`config.mk`:
```
export PLATFORM = ihp-sg13g2
export DESIGN_NAME = psk_phase_demapper
export DESIGN_NICKNAME = d
export VERILOG_FILES = /design/src/rtl/psk_phase_demapper.sv
export SDC_FILE = /design/constraint.sdc
export NUM_CORES = 1
export LEC_CHECK = 0
export BUFFER_PORTS_ARGS = -buffer_cell sg13g2_buf_4
export CAP_MARGIN = 20
export CORE_MARGIN = 22
export CORE_UTILIZATION = 60
export CTS_CLUSTER_SIZE = 8
export DETAILED_ROUTE_END_ITERATION = 6
export GPL_TIMING_DRIVEN = 1
export PLACE_DENSITY = 0.83
export SLEW_MARGIN = 40
export SYNTH_ARGS = -nofsm -noshare
export SYNTH_HDL_FRONTEND = slang
export SYNTH_SLANG_ARGS = --single-unit
export TNS_END_PERCENT = 50
```
`constraint.sdc`:
```
create_clock -name clk -period 2.26 [get_ports clk]
set_input_delay 0.226 -clock clk [delete_from_list [all_inputs] [get_ports clk]]
set_output_delay 0.226 -clock clk [all_outputs]
set_load 0.02 [all_outputs]
```
`src/rtl/psk_phase_demapper.sv`:
```
// Purpose : demaps received 3-bit phase codes to QPSK/8PSK symbols and serializes them MSB-first.
// Latency : symbol accepted at edge k into an empty, idle block shows its MSB on bit_out after edge k+1.
// Backpr. : phase_ready = !full; bit_out/bit_valid hold while bit_ready is low; no bubble between symbols.
//
// Ports:
//   clk, rst              - clock and synchronous active-high reset
//   mode                  - 0 = QPSK (2 bits/symbol), 1 = 8PSK (3 bits/symbol), taken per accepted code
//   phase_in/_valid/_ready- received phase code stream (valid/ready)
//   bit_out/_valid/_ready - serial symbol bit stream (valid/ready)
//   sym_err               - one-cycle pulse after an accepted QPSK code with wrong parity
//   err_count             - saturating count of sym_err pulses
module psk_phase_demapper #(
    parameter int FIFO_DEPTH = 4,
    parameter bit DIFF_EN    = 1'b1,
    parameter int ERR_W      = 8
) (
    input  logic             clk,
    input  logic             rst,
    input  logic             mode,
    input  logic [2:0]       phase_in,
    input  logic             phase_valid,
    output logic             phase_ready,
    output logic             bit_out,
    output logic             bit_valid,
    input  logic             bit_ready,
    output logic             sym_err,
    output logic [ERR_W-1:0] err_count
);
    localparam int AW = $clog2(FIFO_DEPTH);
    // Odd codes are the valid QPSK points in absolute phase; in differential
    // mode the valid steps are multiples of 90 degrees, i.e. even differences.
    localparam logic PAR_OK = DIFF_EN ? 1'b0 : 1'b1;

    typedef enum logic {S_IDLE, S_SHIFT} state_t;

    // FIFO entry: {mode, symbol[2:0]}
    logic [3:0]       r_mem [FIFO_DEPTH];
    logic [AW:0]      r_wptr;
    logic [AW:0]      r_rptr;
    logic [2:0]       r_prev;
    logic             r_sym_err;
    logic [ERR_W-1:0] r_err_cnt;
    state_t           r_state;
    state_t           w_state_nxt;
    logic [2:0]       r_shift;
    logic [1:0]       r_cnt;

    logic             w_empty;
    logic             w_full;
    logic             w_push;
    logic             w_pop;
    logic             w_load;
    logic             w_shift_en;
    logic [2:0]       w_diff;
    logic [2:0]       w_sym;
    logic             w_parity_err;
    logic [3:0]       w_head;

    // Extra pointer MSB tells full from empty when the index bits match.
    assign w_empty = (r_wptr == r_rptr);
    assign w_full  = (r_wptr[AW] != r_rptr[AW]) && (r_wptr[AW-1:0] == r_rptr[AW-1:0]);

    assign phase_ready  = !rst && !w_full;
    assign w_push       = phase_valid && phase_ready;
    assign w_diff       = DIFF_EN ? 3'(phase_in - r_prev) : phase_in;
    assign w_sym        = mode ? w_diff : {1'b0, w_diff[2:1]};
    assign w_parity_err = !mode && (w_diff[0] != PAR_OK);
    assign w_head       = r_mem[r_rptr[AW-1:0]];

    assign sym_err   = r_sym_err;
    assign err_count = r_err_cnt;

    always_ff @(posedge clk) begin
        if (rst) begin
            r_wptr <= '0;
            r_rptr <= '0;
        end else begin
            if (w_push) r_wptr <= r_wptr + (AW+1)'(1);
            if (w_pop)  r_rptr <= r_rptr + (AW+1)'(1);
        end
    end

    // Storage needs no reset: the pointers decide what is live.
    always_ff @(posedge clk) begin
        if (w_push) r_mem[r_wptr[AW-1:0]] <= {mode, w_sym};
    end

    always_ff @(posedge clk) begin
        if (rst) begin
            r_prev    <= '0;
            r_sym_err <= 1'b0;
            r_err_cnt <= '0;
        end else begin
            r_sym_err <= w_push && w_parity_err;
            if (w_push && w_parity_err && (r_err_cnt != '1))
                r_err_cnt <= r_err_cnt + ERR_W'(1);
            if (w_push)
                r_prev <= phase_in;
        end
    end

    always_ff @(posedge clk) begin
        if (rst) r_state <= S_IDLE;
        else     r_state <= w_state_nxt;
    end

    // Next-state and handshake outputs. On the last bit of a symbol the next
    // FIFO head is loaded in the same edge so back-to-back symbols have no gap.
    always_comb begin
        w_state_nxt = r_state;
        w_pop       = 1'b0;
        w_load      = 1'b0;
        w_shift_en  = 1'b0;
        bit_valid   = 1'b0;
        case (r_state)
            S_IDLE: begin
                if (!w_empty) begin
                    w_pop       = 1'b1;
                    w_load      = 1'b1;
                    w_state_nxt = S_SHIFT;
                end
            end
            S_SHIFT: begin
                bit_valid = 1'b1;
                if (bit_ready) begin
                    if (r_cnt == 2'd1) begin
                        if (!w_empty) begin
                            w_pop  = 1'b1;
                            w_load = 1'b1;
                        end else begin
                            w_state_nxt = S_IDLE;
                        end
                    end else begin
                        w_shift_en = 1'b1;
                    end
                end
            end
            default: w_state_nxt = S_IDLE;
        endcase
        bit_out = bit_valid && r_shift[2];
    end

    // Symbols are left-aligned so the current MSB is always r_shift[2].
    always_ff @(posedge clk) begin
        if (rst) begin
            r_shift <= '0;
            r_cnt   <= '0;
        end else if (w_load) begin
            r_shift <= w_head[3] ? w_head[2:0] : {w_head[1:0], 1'b0};
            r_cnt   <= w_head[3] ? 2'd3 : 2'd2;
        end else if (w_shift_en) begin
            r_shift <= {r_shift[1:0], 1'b0};
            r_cnt   <= r_cnt - 2'd1;
        end
    end
endmodule

```
---- Word-level counts from Yosys, hierarchy flattened ----
Memory sizes are Yosys's and may differ from the RTL's. A register that Yosys moved wholly into a read port is not among the register bits.
Cells that the tools add are included.
operators by class
  $add $sub $neg .......................... 5
  muxes and demuxes ....................... 22
  eq/ne operators ......................... 5
  reduce and logical (&&, ||, !) cells .... 11
  bitwise operators ....................... 1
operators by type and width
  operator                                              number
  two-way mux 1 bit                                     12
  two-way mux 3 bit                                     4
  adder 8 x 1 -> 8 bit (second input constant)          1
  two-way mux 2 bit                                     4
  != test 8 bit (second input constant)                 1
  logical AND 1 bit                                     7
  adder 3 x 1 -> 3 bit (second input constant)          2
  one-hot mux 1 bit (2 select lines)                    2
  equality test 3 bit                                   1
  logical NOT 1 bit                                     3
  subtractor 3 bit                                      1
  equality test 2 x 1 -> 1 bit (second input constant)  1
  equality test 2 bit                                   1
  nonzero test 2 bit                                    1
  subtractor 2 x 1 -> 2 bit (second input constant)     1
  != test 1 bit                                         1
  inverter 1 bit                                        1
word-level totals
  memory bits (writable) .................. 16
  input bits .............................. 8
  memories ................................ 1
  flip-flop bits (word level) ............. 24
  word-level logic and storage cells ...... 53
memories
  memory  depth  bits a word  rd ports  clocked after memory_dff  wr ports  RTL line  text
  r_mem   4      4            1         1                         1         37        logic [3:0] r_mem [FIFO_DEPTH];

---- Logic depth before layout (Yosys ltp) ----
  depth after elaboration ................. 7
  depth in mapped cells ................... 6
  mapped depth without buffers ............ 5

---- Worst setup path before layout ----
OpenSTA, ideal clock, no wires.
  kind .................................... register to register
  from .................................... reg r_wptr[1]
  to ...................................... mem r_mem[3][2]
  setup slack ............................. 1.124 ns
  data arrival time ....................... 1.013 ns
  library setup time ...................... 0.123 ns
  cell stages (with the launch flop) ...... 6
  path buffers ............................ 1
  data required time ...................... 2.137 ns
  clock period less this slack ............ 1.136 ns
  path through ............................ dfrbpq_1 -> xnor2_1 -> and3_2 -> buf_8 -> nor4_2 -> mux2_2
between the ends
  word-level cells in the longest chain between the ends .. 7
RTL lines
  item                                     RTL line  text
  start, declared                          38        logic [AW:0] r_wptr;
  start signal, assigned                   78        if (w_push) r_wptr <= r_wptr + (AW+1)'(1);
  equality test 2 bit                      61        assign w_full = (r_wptr[AW] != r_rptr[AW]) && (r_wptr[AW-1:0] == r_rptr[AW-1:0]);
  logical AND 1 bit                        61
  logical NOT 1 bit                        63        assign phase_ready = !rst && !w_full;
  logical AND 1 bit                        63
  logical AND 1 bit                        64        assign w_push = phase_valid && phase_ready;
  two-way mux 1 bit                        85        if (w_push) r_mem[r_wptr[AW-1:0]] <= {mode, w_sym};
  two-way mux 1 bit (not written as such)  85
  end, declared                            37
Parallel ways exist; a longest one is shown, timed or not.

---- Final worst setup path ----
  from .................................... reg r_wptr[1]
  to ...................................... out phase_ready
between the ends
  word-level cells in the longest chain between the ends .. 4
RTL lines
  item                 RTL line  text
  equality test 2 bit  61
  logical AND 1 bit    61
  logical NOT 1 bit    63
  logical AND 1 bit    63
  end, declared        22        output logic phase_ready,
Every way passes these cells.

==> impl_metrics.json <==
{
  "place.gp.congestion": 0.489,
  "drive_gt1_frac": 0.133,
  "post_cts_resized": 0,
  "period_needed_ns": 1.46,
  "fin_area_um2": 4720,
  "initialDrtViolationCount": 92,
  "io_buffers": 19,
  "tap_cells": 0,
  "r2r_cells": 6,
  "tightest_slew_ns": 0.327,
  "status": "completed",
  "overflow": 0,
  "clockRootBuffer": "buf_4",
  "drv_fanout": 0,
  "placed_area_um2": 4560,
  "p_per_area_nw_per_um2": 415,
  "place_ws_ns": 0.950,
  "worstHoldStart": "phase_in[2]",
  "antenna_cells": 0,
  "grt_max_degree": 9,
  "p_total_mw": 1.96,
  "synth_seq_cells": 42,
  "drt-pass1-iter-count": 4,
  "synth_most_common_cell": "dfrbpq_1",
  "yosysTopAreaCellShare": 0.512,
  "grt_pass1_vias": 1591,
  "min_to": "r_prev[2]",
  "cp-start-kind": "flop",
  "row_count": 21,
  "area_growth_pct": 17.5,
  "dpl.hpwl_um": 4570,
  "final_util": 0.729,
  "die_y_um": 126,
  "dp.cells": 271,
  "synth_top_area_cell": "dfrbpq_1",
  "clkSlewWorstSetupHoldPaths_ns": 0.05,
  "critical_path.max_stage_delay_ns": 0.26,
  "cts_setup_buffers": 0,
  "initial_core_util": 0.620,
  "slew_headroom": 0.869,
  "cts_buffer_depth": 2,
  "drv_cap": 0,
  "htreeDepth": 3,
  "timing.hold.ws_ns": 0.204,
  "dieArea_um2": 15800,
  "worstSetupEndpointType": "primary output",
  "rsz0062_at_grt": "no",
  "grt_pass1_wl_um": 9440,
  "clk_latency_ns": 0.22,
  "rrSetupSlack_ns": 0.98,
  "timing_worst_setup_path_type": "reg -> out",
  "ant_nets": 0,
  "setup_violations": 0,
  "crit_slowest_cell": "dfrbpq_1",
  "timing.final.ws_setup_ns": 0.800,
  "fin_setup_tns_ns": 0,
  "clock_sinks": 42,
  "arrival_ns": 1.23,
  "max_freq_ghz": 0.685,
  "die_x_um": 126,
  "final_cells": 286,
  "critical_path_required_ns": 2.03,
  "drc": 0,
  "synth_area_um2": 4020,
  "hold_buffers": 0,
  "coreArea_um2": 6480,
  "power.static_leakage_nw": 126,
  "path_max_fanout": 8,
  "synth_area_leaders": "dfrbpq_1 51%, mux2_1 6.8%, xnor2_1 4.3%, nor2_1 4.0%, mux4_1 3.8%",
  "fin_crit_sh": 0.646,
  "wl_per_cell_um": 20.3,
  "r2r-end": "r_mem[1][1]",
  "hold_viol": 0,
  "seq_area_frac_synth": 0.512,
  "finalNetCount": 290,
  "vias": 1574,
  "grtUsageTotal": 0.0540,
  "yosysWarnings": 1,
  "worstHoldPathCells": 2,
  "totalWireLength_um": 5810,
  "antenna_found_initial": 0,
  "crit_chain": "xnor2_1 > and3_2 > buf_1 > nor2_1 > buf_4",
  "ys.flop_type": "dfrbpq_1",
  "finalMaxSlewViolations": 0,
  "synthTopCellsByCount": "42 x dfrbpq_1, 22 x nor2_1, 15 x mux2_1, 14 x a21oi_1, 13 x inv_1",
  "io_pins": 20,
  "clock_skew_ns": 0.00527,
  "avgViaCountPerCell": 5.50,
  "worst_r2r_startpoint": "r_wptr[1]",
  "vdd_ir_drop_max_mv": 3.62,
  "synthCells": 212,
  "synthDistinctLibCells": 35,
  "numCtsBuffers": 9,
  "hold_path.class": "in -> reg",
  "syn_avg_cell_area_um2": 18.9,
  "cts_tree": "done"
}
state kept, by name (all words and copies together) (netlist names), named ones only:
| register | count |
|---|---|
| sym_err | 1 |
| r_state | 1 |
| err_count | 8 |
| r_shift | 3 |
| r_prev | 3 |
| r_wptr | 3 |
| r_cnt | 2 |
| r_mem | 16 |
| r_rptr | 3 |
worst max-delay path: cells and delay by family (launching register included):
kind	cells	cell delay, ns
buffers and inverters	2	0.28
DFF	1	0.26
and+or+nand+nor	2	0.31
xor gates and xnor gates	1	0.16
layer usage:
layer,global-route usage,up-vias,part of all wire,wire (um)
Metal2,0.141,664,0.56,3240
Metal1,-,884,-,-
Metal5,0,-,0,0
Metal4,0,0,0.019,113
Metal3,0.0824,26,0.42,2460
report_power, final:
part           switching, mW  internal [mW]
registers             0.0703           1.19
clock network          0.169          0.154
logic                  0.179          0.199
logic make-up (layout without fill, tap and decap cells):
group / after synthesis / in the layout / share of synthesized area
other cells: 1 / 42 / 0.00181
buf+inv: 19 / 52 / 0.0348
simple gates: 81 / 81 / 0.197
xor+xnor: 16 / 16 / 0.0578
flops: 42 / 42 / 0.512
compound gates: 31 / 31 / 0.0759
mux: 22 / 22 / 0.121
layout make-up:
class | count | area, um^2
sequential | 42 | 2060
multi-input combinational | 150 | 1810
fill | 329 | 1760
timing repair buffer | 24 | 312
tie | 42 | 305
clock buffer | 9 | 131
inverter | 13 | 70.8
clock inverter | 6 | 32.7
layout by cell type (no fill, tap or decap):
master / n
or4_1: 1
and3_2: 1
xnor2_1: 12
mux4_1: 4
a21oi_1: 14
nor2b_1: 3
xor2_1: 4
nand4_1: 1
nor4_2: 3
nor3_2: 1
dfrbpq_1: 42
nand3b_1: 1
nand2b_2: 1
inv_1: 19
and4_1: 2
nand2_1: 10
tiehi: 42
and3_1: 3
buf_4: 28
nor2_1: 22
nor4_1: 4
and2_1: 3
nand3_1: 8
nor3_1: 6
mux2_2: 3
buf_1: 5
o21ai_1: 12
mux2_1: 15
a21o_1: 2
nor2b_2: 1
or3_1: 4
nand2b_1: 6
a221oi_1: 3
worst max-delay path by stage:
stage | from | end | slack [ns]
5_1_grt | r_wptr[1] | phase_ready | 0.69
3_5_place_dp | rst | err_count[6] | 0.95
4_1_cts | r_wptr[1] | phase_ready | 0.78
3_3_place_gp | rst | err_count[5] | 0.97
6_report | r_wptr[1] | phase_ready | 0.80
2_1_floorplan | r_wptr[1] | r_mem[3][2] | 1.12
(Power assumes the default switching activity.)
